**src/rtl/mem_arbiter.sv**
```systemverilog
// mem_arbiter: shares one 256-bit off-chip memory port between the I-cache
// refill port (p0) and the D-cache port (p1). A registered grant FSM picks a
// port (fixed priority to p1, or round-robin). It steers that port's request
// to the mem_* pins and routes the memory ack back to it. A watchdog flags a
// memory that never acknowledges a granted request.
module mem_arbiter #(
  parameter int RR   = 1,  // 1: round-robin on ties, 0: p1 always wins ties
  parameter int TO_W = 8   // watchdog width; fires at 2^TO_W-1 silent cycles
) (
  input  logic         clk_i,
  input  logic         rst_i,

  input  logic         p0_enable_i,
  input  logic         p0_write_i,
  input  logic [31:0]  p0_addr_i,
  input  logic [255:0] p0_data_i,
  output logic [255:0] p0_data_o,
  output logic         p0_ack_o,

  input  logic         p1_enable_i,
  input  logic         p1_write_i,
  input  logic [31:0]  p1_addr_i,
  input  logic [255:0] p1_data_i,
  output logic [255:0] p1_data_o,
  output logic         p1_ack_o,

  input  logic [255:0] mem_data_i,
  input  logic         mem_ack_i,
  output logic [255:0] mem_data_o,
  output logic [31:0]  mem_addr_o,
  output logic         mem_enable_o,
  output logic         mem_write_o,

  output logic         busy_o,
  output logic         err_o
);

  typedef enum logic [1:0] {
    IDLE   = 2'd0,
    GRANT0 = 2'd1,
    GRANT1 = 2'd2
  } state_t;

  // Watchdog saturation value and the value one below it. The error flag is
  // raised on the edge where the counter steps from WD_LAST to WD_MAX.
  localparam logic [TO_W-1:0] WD_MAX  = {TO_W{1'b1}};
  localparam logic [TO_W-1:0] WD_LAST = {{(TO_W-1){1'b1}}, 1'b0};
  localparam logic [TO_W-1:0] WD_ONE  = {{(TO_W-1){1'b0}}, 1'b1};

  state_t          state_reg;
  logic            last_reg;      // last port served: 0 = p0, 1 = p1
  logic [TO_W-1:0] wd_reg;
  logic            err_reg;

  // Enable of whichever port currently holds the grant. It detects aborts.
  logic            granted_enable;

  // Grant FSM: arbitration in IDLE, completion/abort in GRANTx, watchdog.
  always_ff @(posedge clk_i or posedge rst_i) begin
    if (rst_i) begin
      state_reg <= IDLE;
      last_reg  <= 1'b1;          // p1 counts as last served, so p0 wins the first tie
      wd_reg    <= '0;
      err_reg   <= 1'b0;
    end else begin
      case (state_reg)
        IDLE: begin
          // A memory ack arriving here is stray and is simply ignored.
          if (p0_enable_i && p1_enable_i) begin
            if ((RR != 0) && last_reg) begin
              state_reg <= GRANT0;
            end else begin
              state_reg <= GRANT1;
            end
            wd_reg <= '0;
          end else if (p0_enable_i) begin
            state_reg <= GRANT0;
            wd_reg    <= '0;
          end else if (p1_enable_i) begin
            state_reg <= GRANT1;
            wd_reg    <= '0;
          end
        end

        GRANT0, GRANT1: begin
          if (mem_ack_i) begin
            // Completion: always pass through IDLE before the next grant.
            state_reg <= IDLE;
            last_reg  <= (state_reg == GRANT1);
          end else begin
            // Silent granted cycle: count it and saturate. The grant is
            // held on timeout; only the error flag reports it.
            if (wd_reg != WD_MAX) begin
              wd_reg <= wd_reg + WD_ONE;
            end
            if (wd_reg == WD_LAST) begin
              err_reg <= 1'b1;
            end
            // Requester withdrew before any ack: abort without touching
            // the fairness pointer.
            if (!granted_enable) begin
              state_reg <= IDLE;
            end
          end
        end

        default: state_reg <= IDLE;
      endcase
    end
  end

  // Request steering and ack routing for the port that holds the grant.
  always_comb begin
    mem_enable_o   = 1'b0;
    mem_write_o    = 1'b0;
    mem_addr_o     = '0;
    mem_data_o     = '0;
    p0_ack_o       = 1'b0;
    p1_ack_o       = 1'b0;
    granted_enable = 1'b0;
    case (state_reg)
      GRANT0: begin
        mem_enable_o   = p0_enable_i;
        mem_write_o    = p0_write_i;
        mem_addr_o     = p0_addr_i;
        mem_data_o     = p0_data_i;
        p0_ack_o       = mem_ack_i;
        granted_enable = p0_enable_i;
      end
      GRANT1: begin
        mem_enable_o   = p1_enable_i;
        mem_write_o    = p1_write_i;
        mem_addr_o     = p1_addr_i;
        mem_data_o     = p1_data_i;
        p1_ack_o       = mem_ack_i;
        granted_enable = p1_enable_i;
      end
      default: begin
        granted_enable = 1'b0;
      end
    endcase
  end

  // Read data is broadcast to both ports; each port qualifies it with its ack.
  assign p0_data_o = mem_data_i;
  assign p1_data_o = mem_data_i;

  assign busy_o = (state_reg != IDLE);
  assign err_o  = err_reg;

endmodule
```
**config.mk**
```make
export PLATFORM = asap7
export DESIGN_NAME = mem_arbiter
export DESIGN_NICKNAME = d
export VERILOG_FILES = /design/src/rtl/mem_arbiter.sv
export SDC_FILE = /design/constraint.sdc
export NUM_CORES = 1
export LEC_CHECK = 0
export ABC_AREA = 1
export BUFFER_PORTS_ARGS = -buffer_cell BUFx2_ASAP7_75t_R
export CORE_AREA = 3 3 53.5 53.7
export CORNER = WC
export DETAILED_ROUTE_END_ITERATION = 16
export DIE_AREA = 0 0 56.5 56.7
export GPL_ROUTABILITY_DRIVEN = 0
export PLACE_DENSITY = 0.3
export SYNTH_ARGS = -nofsm -noshare
export SYNTH_HDL_FRONTEND = slang
export SYNTH_SLANG_ARGS = --single-unit
export TNS_END_PERCENT = 100
```
**constraint.sdc**
```tcl
# times in ps, capacitances in fF
create_clock -name clk_i -period 460 [get_ports clk_i]
set_input_delay 92 -clock clk_i [delete_from_list [all_inputs] [get_ports clk_i]]
set_output_delay 92 -clock clk_i [all_outputs]
set_load 0.5 [all_outputs]
```
==> flow_metrics.tcl, run 1 <==
set metrics [dict create \
    crit_end "mem_data_o[50]" \
    firstDrtPassIters 4 \
    arrival_ps 417 \
    dr_wl_m3_mm 6.18 \
    grt_pass1_vias 11100 \
    crit_slowest_cell "DFFASRHQNx1" \
    clock_sinks 12 \
    violations "negative setup slack" \
    grt_pass1_wl_mm 25.3 \
    drt-total-wl_mm 23.1 \
    route.m4.wl_mm 7.21 \
    r2r-start "state_reg[1]" \
    grt_usage 0.0813 \
    outcome "finished with violations" \
    die_h_microns 56.7 \
    reg2reg_slack_ps 19 \
    slowest_delay_ps 102 \
    critical_path_buf_inv_count 4 \
    clkTransAtPathRegs_ps 13 \
    synth_seq_area_share 0.0486 \
    post-route-util 0.0592 \
    p_sw_frac 0.427 \
    nNetsFinal 2191 \
    clk_latency_ps 49 \
    rsz0062_at_grt "true" \
    finalHoldViolCount 0 \
    min_period_ps 509 \
    grt_overflow 0 \
    ys_ff_latch 12 \
    crit_chain "INVx2 > NOR2x2 > BUFx10 > BUFx12f > AO22x2 > BUFx2" \
    cts_tree "done" \
    dp_hpwl_mm 21.9 \
    slew_headroom 0.480 \
    worstSetupStartpoint "state_reg[0]" \
    r2r_cells 6 \
    m2_length_mm 4.91 \
    io_buffers 876 \
    drive_gt1_frac 0.789 \
    regArea_sq_um 4.55 \
    cp_data_required_time_ps 368 \
    core_area_sq_um 2530 \
    die_w_microns 56.5 \
    ys.warnings.count 1 \
    hold_buffers 0 \
    peakVddDrop_uv 1600 \
    synth_area_sq_um 93.6 \
    cts_max_path_buffers 2 \
    syn_inst 970 \
    clkPwrFrac 0.043 \
    design_area_sq_um 150 \
    worst_slew_pin_slew_ps 166 \
    p_int_w 0.000699 \
    grt_max_degree 55 \
    p_sw_w 0.000523 \
    num_io_pins 1645 \
    p_comb_frac 0.933 \
    crit_fanout 15 \
    skew_ps 1.41 \
    largest_register_ffs 8 \
    fmax_mhz 1970 \
    drcViolationCount 0 \
    antenna_left 0 \
    finalMaxSlewViolations 0 \
    p_leak_nw 2070 \
    dpl_cell_area_sq_um 136 \
    powerDensity_nw_per_um2 8160 \
    finalCritPeriodShare 1.11 \
    vias 12800 \
    num-fill-cells 9204 \
    cts_max_level 1 \
    wire_per_inst_microns 12.1 \
    p_total_w 0.00122 \
    r2r-end "wd_reg[3]" \
    multi_input_area_sq_um 47.1 \
    cp.depth 6 \
    p_seq_frac 0.023 \
    initialDrtViolationCount 215 \
    hp-class "input pin to async pin" \
    synth.distinct_cells 24 \
    cp_top_family "buffers and inverters" \
    via_per_inst 6.68 \
    worst_slack_ps -48.6 \
    maxCapViolCount 0 \
    start_kind "flop" \
    start_util 0.0369 \
    setup_viol 290 \
    rows 186 \
    area_delta_synth_final_pct 60.3 \
    cts_buffers 3 \
    dieArea_sq_um 3200 \
    endpoint_kind "output port" \
    syn_avg_cell_area_sq_um 0.0965 \
    root_buffer "BUFx16f" \
    critPathKind "flop to output port" \
    num_antenna_cells 0 \
]
==> layout by cell type, fill, tap and decap left out, drive strengths merged, types with 2 or more instances in the layout <==
| cell type | synthesis | final |
|---|---|---|
| INV | 19 | 19 |
| NAND3 | 3 | 3 |
| NOR2 | 10 | 10 |
| NOR3 | 3 | 3 |
| DFFASRHQN | 12 | 12 |
| OR3 | 2 | 2 |
| AO21 | 3 | 3 |
| OAI21 | 25 | 25 |
| BUF | 580 | 950 |
| AOI21 | 2 | 2 |
| AO22 | 290 | 290 |
| NAND2 | 12 | 12 |
| AND2 | 3 | 3 |
| TIEHI | 1 | 12 |
==> power groups by stage <==
stage          clock (W)  sequential (W)  combinational [W]
3_3_place_gp           0       0.0000295           0.000917
2_1_floorplan          0       0.0000277           0.000425
6_report       0.0000530       0.0000285            0.00114
4_1_cts        0.0000537       0.0000286            0.00112
5_1_grt        0.0000550       0.0000290            0.00121
3_5_place_dp           0       0.0000294           0.000912
==> final cells by class <==
| class | instances | share of cell area |
|---|---|---|
| Inverter | 19 | 0.00603 |
| Multi-Input combinational cell | 358 | 0.314 |
| Clock buffer | 4 | 0.00758 |
| Sequential cell | 12 | 0.0303 |
| Timing Repair Buffer | 946 | 0.530 |
| Tap cell | 560 | 0.109 |
| Tie cell | 12 | 0.00350 |
==> metal layers <==
layer	global-route usage	share of wire	vias up
M4	0.144	0.31	1320
M1	-	-	3679
M5	0.0821	0.18	222
M6	0.0192	0.026	40
M2	0.0912	0.21	5918
M7	0.00144	0.0020	-
M3	0.0956	0.27	1594
==> synth_stat cells <==
cell | number | area [sq um]
BUFx3 | 6 | 0.525
NAND2x2 | 1 | 0.146
XOR2x2 | 1 | 0.160
AND2x2 | 3 | 0.262
NAND2x1 | 11 | 0.962
TIEHIx1 | 1 | 0.0437
NOR2x1 | 10 | 0.875
BUFx6f | 3 | 0.437
AO21x1 | 3 | 0.262
NOR3x1 | 3 | 0.481
OR2x2 | 1 | 0.0875
DFFASRHQNx1 | 12 | 4.55
INVx1 | 16 | 0.700
OR5x1 | 1 | 0.117
OAI21x1 | 25 | 2.92
AND3x1 | 1 | 0.0875
INVx2 | 2 | 0.117
NAND3x1 | 3 | 0.481
INVx4 | 1 | 0.0875
OR3x1 | 2 | 0.175
BUFx2 | 571 | 41.6
AOI21x1 | 2 | 0.233
XNOR2x1 | 1 | 0.175
AO22x1 | 290 | 38.1
==> cell families after synthesis <==
| family | count (synthesis) | synth area share |
|---|---|---|
| xor gates and xnor gates | 2 | 0.00358 |
| and+or+nand+nor | 36 | 0.0393 |
| other | 1 | 0.000468 |
| AOI/OAI and AO/OA | 320 | 0.443 |
| buffers and inverters | 599 | 0.465 |
| DFF | 12 | 0.0486 |
==> worst min path at each step <==
stage          cells past startpoint        end  startpoint
2_1_floorplan                      1      err_o       err_o
3_5_place_dp                       1      err_o       err_o
6_report                           2  wd_reg[3]       rst_i
4_1_cts                            2  wd_reg[3]       rst_i
5_1_grt                            2  wd_reg[3]       rst_i
3_3_place_gp                       1      err_o       err_o
==> through the flow <==
stage / hold WS, ps / TNS [ps] / setup WS, ps / instances
6_report: 72.6 / -8444 / -48.6 / 1911
5_1_grt: 76.4 / -16058 / -66.7 / 1911
4_1_cts: 74.2 / -10574 / -49.8 / 1903
3_5_place_dp: 82.0 / -3488 / -44.7 / 1877
3_3_place_gp: 81.6 / -3808 / -45.6 / 1877
2_1_floorplan: 77.6 / 0 / 46.1 / 981
==> repair_timing <==
item | in CTS | in global routing
setup endpoints to repair | 289 | 290
gates resized for setup | 245 | 90
hold endpoints to repair | 0 | 0
setup buffers | 11 | 2
pin swaps | 32 | 17
cloned | 11 | 6
==> worst register-to-register path, delay by kind of cell, from the launching register on <==
kind	cells	stage delay (ps)
XOR/XNOR	1	60
flip-flops	1	98
buffers and inverters	2	87
AND/OR/NAND/NOR	1	61
AO/OA/AOI/OAI	2	99
Note: power is estimated with default switching activity, not from simulation.
==> run 2: changes to the inputs <==
clock period = 555 ps   (was 460 ps; I/O delays follow)
==> run 2 against run 1 <==
  * The run now ends clean
  * Setup slack improved by 66 ps
  * Via count decreased by 0.10%
  * First-iteration DRC count increased by 9.3%
  * Count of clock-buffer cells in the layout decreased by 1
  * Global-route usage decreased by 0.10 points
  * Critical path type unchanged
==> flow_metrics.tcl, run 2 (synthesis gave the netlist of run 1 again) <==
set metrics [dict create \
    root_buffer "BUFx16f" \
    dieArea_sq_um 3200 \
    largest_register_ffs 8 \
    finalHoldViolCount 0 \
    finalMaxSlewViolations 0 \
    core_area_sq_um 2530 \
    setup_viol 0 \
    finalCritPeriodShare 0.970 \
    antenna_left 0 \
    p_sw_w 0.000409 \
    grt_pass1_vias 10800 \
    p_int_w 0.000461 \
    drcViolationCount 0 \
    hp-class "flop to flop" \
    setup_tns_ps 0 \
    critPathKind "flop to output port" \
    grt_max_degree 44 \
    worstSetupStartpoint "state_reg[1]" \
    initialDrtViolationCount 235 \
    worst_slack_ps 16.9 \
    maxCapViolCount 0 \
    post-place-ws_ps 10.6 \
    clock_sinks 12 \
    layout_common_cells "BUFx2, AO22x1, OAI21x1" \
    p_comb_frac 0.928 \
    r2r-end "wd_reg[7]" \
    start_util 0.0369 \
    cts_max_level 1 \
    grt_pass1_wl_mm 25.0 \
    clkPwrFrac 0.045 \
    reg2reg_slack_ps 60 \
    skew_ps 1.27 \
    cts_tree "done" \
    p_total_w 0.000871 \
    cp_data_required_time_ps 444 \
    num_io_pins 1645 \
    die_h_microns 56.7 \
    powerDensity_nw_per_um2 6170 \
    peakVddDrop_uv 1580 \
    cts_max_path_buffers 2 \
    hold_buffers 0 \
    min_period_ps 538 \
    endpoint_kind "output port" \
    slew_headroom 0.392 \
    vias 12800 \
    grt_overflow 0 \
    drive_gt1_frac 0.712 \
    start_kind "flop" \
    firstDrtPassIters 4 \
    p_sw_frac 0.469 \
    cts_buffers 3 \
    fmax_mhz 1860 \
    area_delta_synth_final_pct 51.0 \
    layout_commonest_cell "BUFx2" \
    outcome "finished clean" \
    rows 186 \
    crit_fanout 11 \
    grt_usage 0.0802 \
    wire_per_inst_microns 12.1 \
    worst_slew_pin_slew_ps 195 \
    nNetsFinal 2177 \
    p_seq_frac 0.027 \
    dp_hpwl_mm 21.8 \
    clkTransAtPathRegs_ps 12 \
    whs_endpoint "err_o" \
    clk_latency_ps 50 \
    p_leak_nw 1700 \
    die_w_microns 56.5 \
    hold_path_depth 1 \
    r2r-start "state_reg[0]" \
    r2r_cells 8 \
    arrival_ps 427 \
    min_from "err_o" \
    drt-total-wl_mm 23.0 \
    via_per_inst 6.73 \
    io_buffers 876 \
    num-fill-cells 9253 \
    num_antenna_cells 0 \
]
run 2: changes by cell type in the layout (fill, tap and decap cells not counted), sizes merged:
cell	change
BUF	-15
run 2: critical path: stages, from the launching register on:
cell and delay (ps):
DFFASRHQNx1 102, INVx2 27, NOR2x2 30, BUFx6f 33, BUFx16f 30, BUFx12f 44
AO22x2 49, BUFx2 35
run 2: stage by stage:
stage	cells	hold slack (ps)	util	area [sq um]
2_1_floorplan	981	77.6	-	94.0
4_1_cts	1878	88.2	0.0545	138
5_1_grt	1896	91.4	0.0558	141
3_3_place_gp	1865	89.0	0.0532	135
6_report	1896	87.8	0.0558	141
3_5_place_dp	1865	86.7	0.0532	135
run 2: worst max path at each step:
stage	endpoint	slack, ps
3_3_place_gp	mem_data_o[51]	12
4_1_cts	mem_data_o[50]	-0.3
5_1_grt	mem_data_o[220]	-0.3
6_report	mem_data_o[51]	17
3_5_place_dp	mem_data_o[51]	11
2_1_floorplan	mem_data_o[244]	122
run 2: power by group through the flow:
| stage | Clock [W] | Combinational [W] | Sequential, W |
|---|---|---|---|
| global placement | 0 | 0.000745 | 0.0000244 |
| detailed placement | 0 | 0.000743 | 0.0000242 |
| global route | 0.0000406 | 0.000866 | 0.0000240 |
| CTS | 0.0000396 | 0.000780 | 0.0000237 |
| floorplan | 0 | 0.000352 | 0.0000230 |
| finish | 0.0000391 | 0.000808 | 0.0000238 |
run 2: what timing repair did:
| action | 4_1_cts | 5_1_grt |
|---|---|---|
| pin swaps | 0 | 3 |
| endpoints found under the setup margin | 166 | 164 |
| setup buffers | 4 | 10 |
| resized for setup | 30 | 29 |
| gates cloned | 6 | 8 |
| hold endpoints to repair | 0 | 0 |
run 2: per-layer routing:
metal / wire [microns] / global-route usage
M2: 4770 / 0.0880
M5: 4230 / 0.0846
M3: 6000 / 0.0902
M4: 7340 / 0.146
M7: 49 / 0.00144
M6: 575 / 0.0187
run 2: area by class of cell:
cell class	instances	area, sq um	share of cell area
clock buffers	3	0.962	0.00681
inverters	19	0.904	0.00640
multi-input cells	358	45.7	0.323
flip-flops and latches	12	4.55	0.0322
well taps	560	16.3	0.116
tie cells	12	0.525	0.00372
repair buffers	932	72.3	0.512
==> run 3: changes to the inputs <==
PLACE_DENSITY = not set   (was 0.3)
PLACE_DENSITY_LB_ADDON = 0.05   (was not set)
==> run 3 against run 2 <==
  * Die area stayed put
  * Global-route usage is 2.1 points lower
  * Maximum frequency is 1.9% higher
  * Final cell count is 1.3% lower
  * Cell area is 3.2% lower
  * Worst hold slack worse by 2.2 ps
  * Wire length is 27% lower
  * Setup slack better by 9.8 ps
  * Flip-flop and latch count stayed put
  * Clock skew is 1.7 ps higher
  * Register-to-register slack better by 22 ps
==> flow_metrics.tcl, run 3 (synthesis gave the netlist of run 1 again) <==
set metrics [dict create \
    outcome "finished clean" \
    dieArea_sq_um 3200 \
    slowest_delay_ps 96 \
    firstDrtPassIters 4 \
    worst_slew_pin_slew_ps 203 \
    peakVddDrop_uv 1640 \
    arrival_ps 417 \
    core_area_sq_um 2530 \
    maxCapViolCount 0 \
    clkTransAtPathRegs_ps 14 \
    drt-total-wl_mm 16.8 \
    setup_viol 0 \
    powerDensity_nw_per_um2 5660 \
    finalHoldViolCount 0 \
    grt_max_degree 67 \
    cts_tree "done" \
    die_w_microns 56.5 \
    num_antenna_cells 0 \
    skew_ps 2.99 \
    num-fill-cells 9358 \
    grt_usage 0.0594 \
    critPathKind "flop to output port" \
    start_util 0.0369 \
    p_leak_nw 1560 \
    layout_common_cells "BUFx2, AO22x1, OAI21x1" \
    finalCritPeriodShare 0.952 \
    hp-class "flop to flop" \
    p_total_w 0.000773 \
    crit_slowest_cell "DFFASRHQNx1" \
    min_period_ps 528 \
    io_buffers 876 \
    cts_max_path_buffers 2 \
    cp_data_required_time_ps 444 \
    wire_per_inst_microns 8.99 \
    grt_overflow 0 \
    root_buffer "BUFx16f" \
    clock_sinks 12 \
    cp_common_cell "BUFx2" \
    via_per_inst 6.42 \
    hold_buffers 0 \
    antenna_left 0 \
    clk_latency_ps 51 \
    grt_pass1_wl_mm 19.1 \
    finalMaxSlewViolations 0 \
    start_kind "flop" \
    die_h_microns 56.7 \
    nNetsFinal 2152 \
    cts_max_level 1 \
    dp_hpwl_mm 15.9 \
    drcViolationCount 0 \
    area_delta_synth_final_pct 46.1 \
    rsz0062_at_grt "true" \
    endpoint_kind "output port" \
    vias 12000 \
    layout_commonest_cell "BUFx2" \
    cts_buffers 3 \
    crit_chain "BUFx2 > NOR2x2 > BUFx6f > BUFx10 > AO22x1 > BUFx2" \
    whs_ps 85.6 \
    crit_fanout 38 \
    drive_gt1_frac 0.716 \
    num_io_pins 1645 \
    rows 186 \
    largest_register_ffs 8 \
    grt_pass1_vias 11100 \
    initialDrtViolationCount 104 \
    fmax_mhz 1890 \
    slew_headroom 0.366 \
]
[run 3: cell count changes in the layout (fill, tap and decap cells not counted)]
cell	previous run	this run
BUFx5	1	0
BUFx6f	10	8
BUFx4f	5	2
BUFx8	4	1
BUFx3	7	6
BUFx16f	5	3
BUFx10	0	1
BUFx4	3	0
AO22x2	5	18
BUFx12f	12	2
AO22x1	285	272
[run 3: worst paths after layout]
path / startpoint / endpoint / slack, ps / cells past startpoint
max: state_reg[0] / mem_data_o[80] / 27 / 6
min: err_o / err_o / 86 / 1
max reg2reg: state_reg[0] / wd_reg[7] / 82 / 7
min reg2reg: err_o / err_o / 86 / 1
max in group asynchronous: rst_i / last_reg / 350 / 2
min in group asynchronous: rst_i / wd_reg[1] / 116 / 2
[run 3: stage by stage]
stage | setup TNS, ps | utilization | area (sq um) | setup slack (ps) | std cells
final | 0 | 0.0540 | 137 | 26.7 | 1872
after global placement | 0 | 0.0530 | 134 | 41.7 | 1865
after CTS | 0 | 0.0535 | 136 | 0.0810 | 1870
after detailed placement | 0 | 0.0530 | 134 | 39.0 | 1865
after floorplan | 0 | - | 94.0 | 122 | 981
after global routing | -50.4 | 0.0540 | 137 | -7.34 | 1872
[run 3: layout make-up]
class	instances	area (sq um)	area share
tie cells	12	0.525	0.00384
inverters	19	0.904	0.00661
flip-flops and latches	12	4.55	0.0333
repair buffers	907	67.4	0.493
clock buffers	4	1.14	0.00832
multi-input cells	358	45.9	0.335
well taps	560	16.3	0.119
[run 3: power breakdown]
part	leakage (nW)	switching (W)	internal, W	total [W]
Sequential	24.9	0.00000333	0.0000203	0.0000236
Combinational	1510	0.000343	0.000360	0.000705
Clock	24.5	0.0000108	0.0000339	0.0000447
[run 3: routing by layer]
| layer | global-route usage | up-vias | wire length [microns] |
|---|---|---|---|
| M2 | 0.0962 | 5557 | 5130 |
| M1 | - | 3601 | - |
| M4 | 0.0779 | 1100 | 3980 |
| M6 | 0.0176 | 32 | 519 |
| M5 | 0.0501 | 343 | 2620 |
| M3 | 0.0710 | 1377 | 4540 |
| M7 | 0.00142 | - | 49 |
[run 3: critical path, delay by kind of cell, from the launching register on]
kind	cells	cell delay, ps
AND/OR/NAND/NOR	1	27
AO/OA/AOI/OAI	1	53
flip-flops	1	96
buffers and inverters	4	163
[run 3: timing repair]
action / CTS / global route
setup endpoints to repair: 167 / 206
setup buffers: 1 / 2
resized for setup: 2 / 42
pin swaps: 0 / 1
